## src/rtl/la_drsync.sv

```systemverilog
// la_drsync: two-flop synchronizer for a single-bit level, cleared by an async active-low reset.
module la_drsync (
    input  logic clk,
    input  logic in,
    input  logic nreset,
    output logic out
);
    logic [1:0] sync_q;
    logic [1:0] sync_d;

    always_comb sync_d = {sync_q[0], in};

    always_ff @(posedge clk or negedge nreset)
        if (!nreset) sync_q <= '0;
        else sync_q <= sync_d;

    assign out = sync_q[1];
endmodule

```

## src/rtl/la_clkswitch_ctrl.sv

```systemverilog
// la_clkswitch_ctrl: 4-phase req/ack controller that drives break-before-make
// selects for a downstream glitch-free clock mux.
module la_clkswitch_ctrl #(
    parameter     PROP   = "DEFAULT",
    parameter int DRAIN  = 16,
    parameter int RSTSEL = 0,
    parameter int SYNC   = 1
) (
    input  logic clk,
    input  logic nreset,
    input  logic req,
    input  logic target,
    output logic ack,
    output logic sel0,
    output logic sel1,
    output logic current,
    output logic busy
);
    localparam logic [1:0] IDLE  = 2'd0;
    localparam logic [1:0] DROP  = 2'd1;
    localparam logic [1:0] RAISE = 2'd2;
    localparam logic [1:0] ACK   = 2'd3;
    localparam int         CW    = 8;
    localparam logic [CW-1:0] CNT_LOAD = CW'(DRAIN - 1);
    localparam logic       RST_CUR = 1'(RSTSEL);

    logic          req_s;
    logic [1:0]    state_q, state_d;
    logic [CW-1:0] cnt_q, cnt_d;
    logic          next_q, next_d;
    logic          cur_q, cur_d;
    logic          sel0_q, sel0_d;
    logic          sel1_q, sel1_d;
    logic          ack_q, ack_d;
    logic          busy_q, busy_d;
    logic          rdy_q, rdy_d;

    generate
        if (SYNC == 1) begin : g_sync
            la_drsync u_sync (.clk(clk), .in(req), .nreset(nreset), .out(req_s));
        end else begin : g_nosync
            assign req_s = req;
        end
    endgenerate

    // rdy holds off requests on the first edge after reset release
    always_comb begin
        rdy_d   = 1'b1;
        state_d = state_q;
        cnt_d   = (cnt_q == '0) ? '0 : cnt_q - 1'b1;
        next_d  = next_q;
        cur_d   = cur_q;
        sel0_d  = sel0_q;
        sel1_d  = sel1_q;
        case (state_q)
            IDLE:
                if (rdy_q && req_s) begin
                    if (target == cur_q) begin
                        state_d = ACK;
                    end else begin
                        state_d = DROP;
                        next_d  = target;
                        cnt_d   = CNT_LOAD;
                        sel0_d  = 1'b0;
                        sel1_d  = 1'b0;
                    end
                end
            DROP:
                if (cnt_q == '0) begin
                    state_d = RAISE;
                    cnt_d   = CNT_LOAD;
                    cur_d   = next_q;
                    sel0_d  = ~next_q;
                    sel1_d  = next_q;
                end
            RAISE:   state_d = (cnt_q == '0) ? ACK : RAISE;
            ACK:     state_d = req_s ? ACK : IDLE;
            default: state_d = IDLE;
        endcase
        ack_d  = (state_d == ACK);
        busy_d = (state_d != IDLE);
    end

    always_ff @(posedge clk or negedge nreset)
        if (!nreset) begin
            state_q <= IDLE;
            cnt_q   <= '0;
            next_q  <= RST_CUR;
            cur_q   <= RST_CUR;
            sel0_q  <= ~RST_CUR;
            sel1_q  <= RST_CUR;
            ack_q   <= 1'b0;
            busy_q  <= 1'b0;
            rdy_q   <= 1'b0;
        end else begin
            state_q <= state_d;
            cnt_q   <= cnt_d;
            next_q  <= next_d;
            cur_q   <= cur_d;
            sel0_q  <= sel0_d;
            sel1_q  <= sel1_d;
            ack_q   <= ack_d;
            busy_q  <= busy_d;
            rdy_q   <= rdy_d;
        end

    assign ack     = ack_q;
    assign sel0    = sel0_q;
    assign sel1    = sel1_q;
    assign current = cur_q;
    assign busy    = busy_q;
endmodule

```

## config.mk

```make
export PLATFORM = ihp-sg13g2
export DESIGN_NAME = la_clkswitch_ctrl
export DESIGN_NICKNAME = d
export VERILOG_FILES = /design/src/rtl/la_drsync.sv /design/src/rtl/la_clkswitch_ctrl.sv
export SDC_FILE = /design/constraint.sdc
export NUM_CORES = 1
export LEC_CHECK = 0
export BUFFER_PORTS_ARGS = -buffer_cell sg13g2_buf_2
export CORE_AREA = 22 22 85 88
export CTS_BUF_LIST = sg13g2_buf_4 sg13g2_buf_8 sg13g2_buf_16
export DETAILED_ROUTE_END_ITERATION = 8
export DIE_AREA = 0 0 107 110
export PLACE_DENSITY_LB_ADDON = 0.05
export REMOVE_ABC_BUFFERS = 1
export SYNTH_ARGS = -nofsm -noshare
export SYNTH_HDL_FRONTEND = slang
export SYNTH_HIERARCHICAL = 1
export SYNTH_SLANG_ARGS = --single-unit
export TNS_END_PERCENT = 1
```

## constraint.sdc

```tcl
create_clock -name clk -period 0.9 [get_ports clk]
set_input_delay 0.045 -clock clk [delete_from_list [all_inputs] [get_ports clk]]
set_output_delay 0.045 -clock clk [all_outputs]
set_load 0.05 [all_outputs]
```

==> Word-level counts from Yosys, hierarchy flattened <==
Index checks and enable logic that the tools add are counted.
{ "classes": {"addsub": 1, "mul": 0, "div": 0, "magnitude_cmp": 0, "eq_ne": 8, "n_shift": 0, "n_mux": 17, "bitwise": 2, "n_reduce_logical": 8} }
{ "op_table": {"columns": ["operator", "n"], "rows": [
  ["2-to-1 mux 8 bit", 4],
  ["case mux 8 bit (2 select lines)", 1],
  ["logical NOT 8 bit", 1],
  ["2-to-1 mux 2 bit", 4],
  ["case mux 2 bit (4 select lines)", 1],
  ["subtractor 8 x 1 -> 8 bit, second input constant", 1],
  ["equality test 2 bit, second input constant", 3],
  ["inequality test 2 bit, second input constant", 3],
  ["2-to-1 mux 1 bit", 5],
  ["case mux 1 bit (2 select lines)", 2],
  ["AND reduction 4 bit", 1],
  ["nonzero test 2 bit", 2],
  ["AND reduction 3 bit", 1],
  ["equality test 2 x 1 -> 1 bit, second input constant", 1],
  ["logical NOT 2 bit", 1],
  ["NOT 1 bit", 2],
  ["AND reduction 2 bit", 1],
  ["equality test 1 bit", 1],
  ["logical AND 1 bit", 1]
]} }
{ "word_totals": {"reg_bits": 19, "latchBits": 0, "mem_bits_rw": 0, "rom_bits": 0, "in_bits": 4, "output_inout_bits": 5, "elab_cells": 46, "mem_count": 0} }

==> Longest topological paths before layout <==
{ "depth": {"depth_word": 5, "mapped_depth": 4, "depth_no_buf": 4} }

==> Modules after synthesis <==
The synthesis kept the hierarchy.
{ "by_module_without_submodules": {"columns": ["module", "n_inst", "cells_per_inst", "area_each_um2", "seq_area_each_um2"], "rows": [
  ["la_clkswitch_ctrl", 1, 80, 1471.4, 832.8],
  ["la_drsync", 1, 2, 98.0, 98.0]
]} }

==> Worst setup path after synthesis <==
No wires, ideal clock.
{ "synth_path": {"path_kind": "reg2reg", "start": "register cur_q, in the netlist current", "end": "register sel1_q, in the netlist sel1", "setup_time_ns": 0.122, "arrival_ns": 1.031, "required_ns": 0.778, "slack_ns": -0.253, "path_stages_with_launch": 5, "path_buffers": 0, "period_less_slack_ns": 1.153, "path_cell_list": "dfrbpq_1 -> xor2_1 -> nand4_1 -> and2_1 -> mux2_1"} }
{ "synth_between": {"elab_chain_len": 3} }
{ "synth_rtl": {"columns": ["element", "line_no", "text"], "rows": [
  ["start: declaration", "la_clkswitch_ctrl.sv:31", "logic cur_q, cur_d;"],
  ["start signal: assignment", "la_clkswitch_ctrl.sv:99", "cur_q <= cur_d;"],
  ["equality test 1 bit", "la_clkswitch_ctrl.sv:58", "if (target == cur_q) begin"],
  ["inequality test 2 bit (no line)", null, null],
  ["AND reduction 4 bit (no line)", null, null],
  ["end signal: assignment", "la_clkswitch_ctrl.sv:101", "sel1_q <= sel1_d;"],
  ["end: declaration", "la_clkswitch_ctrl.sv:33", "logic sel1_q, sel1_d;"]
]} }
No other way between the ends.
A chain may end at the register's enable or synchronous reset.

==> Worst setup path after layout <==
{ "layout_path": {"start": "register cnt_q[2]", "end": "register cnt_q[5]"} }
{ "layout_between": {"elab_chain_len": 5, "word_cells_on_any_way": 7, "classes_between": "add/sub: 1; mux: 5; reduce/logical: 1"} }
{ "layout_rtl": {"columns": ["element", "line_no", "text"], "rows": [
  ["start: declaration", "la_clkswitch_ctrl.sv:29", "logic [CW-1:0] cnt_q, cnt_d;"],
  ["start signal: assignment", "la_clkswitch_ctrl.sv:97", "cnt_q <= cnt_d;"],
  ["subtractor 8 x 1 -> 8 bit or logical NOT 8 bit (tied branches)", "la_clkswitch_ctrl.sv:50, la_clkswitch_ctrl.sv:69", null],
  ["2-to-1 mux 8 bit", "la_clkswitch_ctrl.sv:50", "cnt_d = (cnt_q == '0) ? '0 : cnt_q - 1'b1;"],
  ["2-to-1 mux 8 bit", "la_clkswitch_ctrl.sv:58", null],
  ["2-to-1 mux 8 bit", "la_clkswitch_ctrl.sv:57", "if (rdy_q && req_s) begin"],
  ["case mux 8 bit (2 select lines) (*)", "la_clkswitch_ctrl.sv:55", "case (state_q)"],
  ["via cnt_d[5]", "la_clkswitch_ctrl.sv:29", null]
]} }
The timed path passes the listed nets; every way through them passes the cells marked *.

==> impl_results.md <==
- Routed wire length: 2518 um
- Share of cells above drive strength 1: 0.2137
- GR Layer Usage Metal2: 0.08701
- TritonRoute pass-1 iters: 4
- Max Clock Skew: 0.003389 ns
- Synth warnings: 4
- Leakage power: 140.4 nW
- Synth Area per Inst: 19.14 sq um
- Critical path type: reg -> reg
- Final #Nets: 122
- Req. time, crit path: 0.97 ns
- Critical Path Sink Type: flip-flop
- GP Congestion: 0.4727
- Seq pwr share: 0.548
- GR Util Metal3: 0.05382
- Metal4 Routed Length: 22 um
- DRT iter0 DRCs: 65
- Largest net degree at the start of global routing: 9
- IO buf count: 8
- Crit path buffers/inverters: 1
- Ant. Diodes: 0
- Max VDD drop: 7.317 mV
- Cts bufs inserted: 5
- Final worst slack: -0.05479 ns
- Final Setup Violations: 11
- Final hold violation count: 0
- Drt drc: 0
- H-tree depth: 2
- Fin crit period: 0.9548 ns
- Power Internal: 2.164 mW
- Sequential-to-total area share from yosys stat: 0.5931
- Die span in y: 110 um
- Vias: 686
- Sink Count: 19
- Measured slew at the worst slew-check pin: 0.2458 ns
- Final Instance Count excl. Fillers: 117
- Class of the worst hold path: in -> reg
- Critical-path cell list: or4_1 > buf_2 > or4_1 > a21oi_1
- Achievable frequency: 1047 MHz
- Most common cell on crit path: or4_1
- Die width: 107 um
- Final Slew Violations: 0
- Placed insts: 110
- Final period utilization: 1.061
- Max transition margin: 0.9020
- Taps Inserted: 0
- Critical path's slowest cell: or4_1
- Final ANT Viol Nets: 0
- # rows: 17
- Max-fanout violation count: 0
- Crit-path max FO: 4
- Mapped Area: 0.001569 sq mm
- Syn Inst Count: 82
- Crit-path leading delay family: simple AND/OR/NAND/NOR gates
- Initial antenna violation count: 0
- Crit path arrival time: 1.02 ns
- Sw Share: 0.2668
- Register bit total from synthesis: 19
- Fillers: 251
- Most frequent cells in the layout: dfrbpq_1, buf_1, buf_2, nor2_1
- Clk network pwr share: 0.136
- Hpwl dp: 1877 um
- CTS tree: done
- Most common cell after layout, fill and taps aside: dfrbpq_1
- Netlist cell types: 25
- Postcts setup bufs: 0
- Startpoint Class: flip-flop
- Worst-skew pair later-pin latency: 0.19 ns
- Largest stage delay, worst path: 0.28 ns
- Routed length per instance: 21.52 um
- CTS root buf: buf_4
- Metal3 Routed Length: 1090 um
- Initial core utilization: 0.3884
- Wl on Metal2: 1404 um
- Synth-to-layout area growth: 21.39%
- Metal4 usage: 0
- Clock-pin slew on the worst setup and hold paths: 0.04 ns
- Unrepaired setup endpoints after global routing: true
- First-pass GRT wire length: 4125 um
- Total GRT Usage: 0.03432
- Logic pwr share: 0.316
- Vias per inst: 5.863
- Failing checks: negative setup slack
- Run status: finished with violations
- # Max-Cap Violations: 0
- Number of global-route vias before repair: 722
- Finished Core Util: 0.4715
- Die area: 0.01177 sq mm
- Total gr overflow: 0
- Top Ports: 9
- Pwr per Cell Area: 1549 mW/mm^2
- Net Sw Power: 787.4 uW
- Grt peak-use layer: Metal2
- Bufs on Longest Clock Path: 2
- Core area: 0.004041 sq mm
-- power by group through the flow --
stage	registers (mW)	clock network (mW)	logic [mW]
floorplan	1.74	0	0.493
global placement	1.63	0	0.899
detailed placement	1.63	0	0.896
CTS	1.62	0.413	0.916
global route	1.64	0.449	1.03
finish	1.62	0.402	0.932
-- area by class of cell --
| type | count | area [sq um] | area share |
|---|---|---|---|
| repair buffers | 29 | 241.3 | 0.1267 |
| inverters | 2 | 10.89 | 0.005714 |
| multi-input cells | 60 | 635.0 | 0.3333 |
| clock inverters | 1 | 5.443 | 0.002857 |
| tie cells | 1 | 7.258 | 0.003810 |
| flip-flops and latches | 19 | 932.6 | 0.4895 |
| clock buffers | 5 | 72.58 | 0.03810 |
-- Yosys cell counts (all sizes together) --
| library cell | number | area share |
|---|---|---|
| nand2 | 4 | 0.021 |
| or2 | 1 | 0.0058 |
| nor2b | 5 | 0.034 |
| or4 | 2 | 0.018 |
| inv | 2 | 0.0069 |
| nor4 | 1 | 0.0069 |
| dfrbpq | 19 | 0.59 |
| and3 | 1 | 0.0081 |
| xnor2 | 2 | 0.018 |
| tiehi | 1 | 0.0046 |
| nand4 | 2 | 0.014 |
| nor2 | 8 | 0.039 |
| xor2 | 2 | 0.018 |
| nor3 | 7 | 0.040 |
| nand3b | 2 | 0.016 |
| o21ai | 6 | 0.035 |
| mux2 | 3 | 0.036 |
| nand2b | 3 | 0.017 |
| a21oi | 6 | 0.035 |
| and2 | 2 | 0.012 |
| a22oi | 3 | 0.021 |
-- cell families after synthesis --
| kind of cell | count (synthesis) | share of synthesized area |
|---|---|---|
| AND/OR/NAND/NOR | 38 | 0.2324 |
| flip-flops | 19 | 0.5931 |
| XOR/XNOR | 4 | 0.03700 |
| multiplexers | 3 | 0.03584 |
| buffers and inverters | 2 | 0.006937 |
| AO/OA/AOI/OAI | 15 | 0.09011 |
| other | 1 | 0.004625 |
-- stage by stage --
stage	TNS (ns)	instance area [sq um]	power, mW	setup WS [ns]	hold WS, ns
6_report	-0.3150	1905	2.951	-0.05479	0.03737
4_1_cts	-0.1179	1885	2.946	-0.02864	0.03487
3_3_place_gp	-0.09750	1789	2.530	-0.03320	0.1370
5_1_grt	-0.8978	1905	3.120	-0.08424	0.03116
2_1_floorplan	-0.9830	1569	2.235	-0.2527	0.07723
3_5_place_dp	-0.01752	1789	2.526	-0.007949	0.1372
-- registers in the layout, summed over array words and instances (netlist names) --
register / count
cnt_q: 8
g_sync.u_sync/sync_q: 2
state_q: 2
ack: 1
busy: 1
current: 1
next_q: 1
rdy_q: 1
sel0: 1
sel1: 1
-- path summary, 6_finish.rpt --
check,endpoint,startpoint,depth (start not counted),slack [ns]
hold reg to reg,g_sync.u_sync/sync_q[1],g_sync.u_sync/sync_q[0],0,0.19
hold / removal,next_q,target,3,0.04
max in group asynchronous,state_q[1],nreset,2,0.57
setup reg to reg,cnt_q[5],cnt_q[2],4,-0.05
min in group asynchronous,sel1,nreset,1,0.07
setup / recovery,cnt_q[5],cnt_q[2],4,-0.05
-- timing repair --
item,in CTS,in global routing
endpoints found under the hold margin,1,0
pin swaps,3,2
endpoints found under the setup margin,10,13
resized for setup,1,5
hold buffers,1,0
-- layer usage --
layer   part of all wire  vias up
Metal4            0.0087        0
Metal3              0.43        7
Metal2              0.56      303
Metal5                 0        -
Metal1                 -      376
-- worst register-to-register path: cells and delay by family, from the launching register on --
family                 cells  stage delay (ns)
AND/OR/NAND/NOR            2             0.46
flip-flops                 1             0.19
buffers and inverters      1             0.12
AO/OA/AOI/OAI              1             0.06
Power figures use the tool's default switching activity.
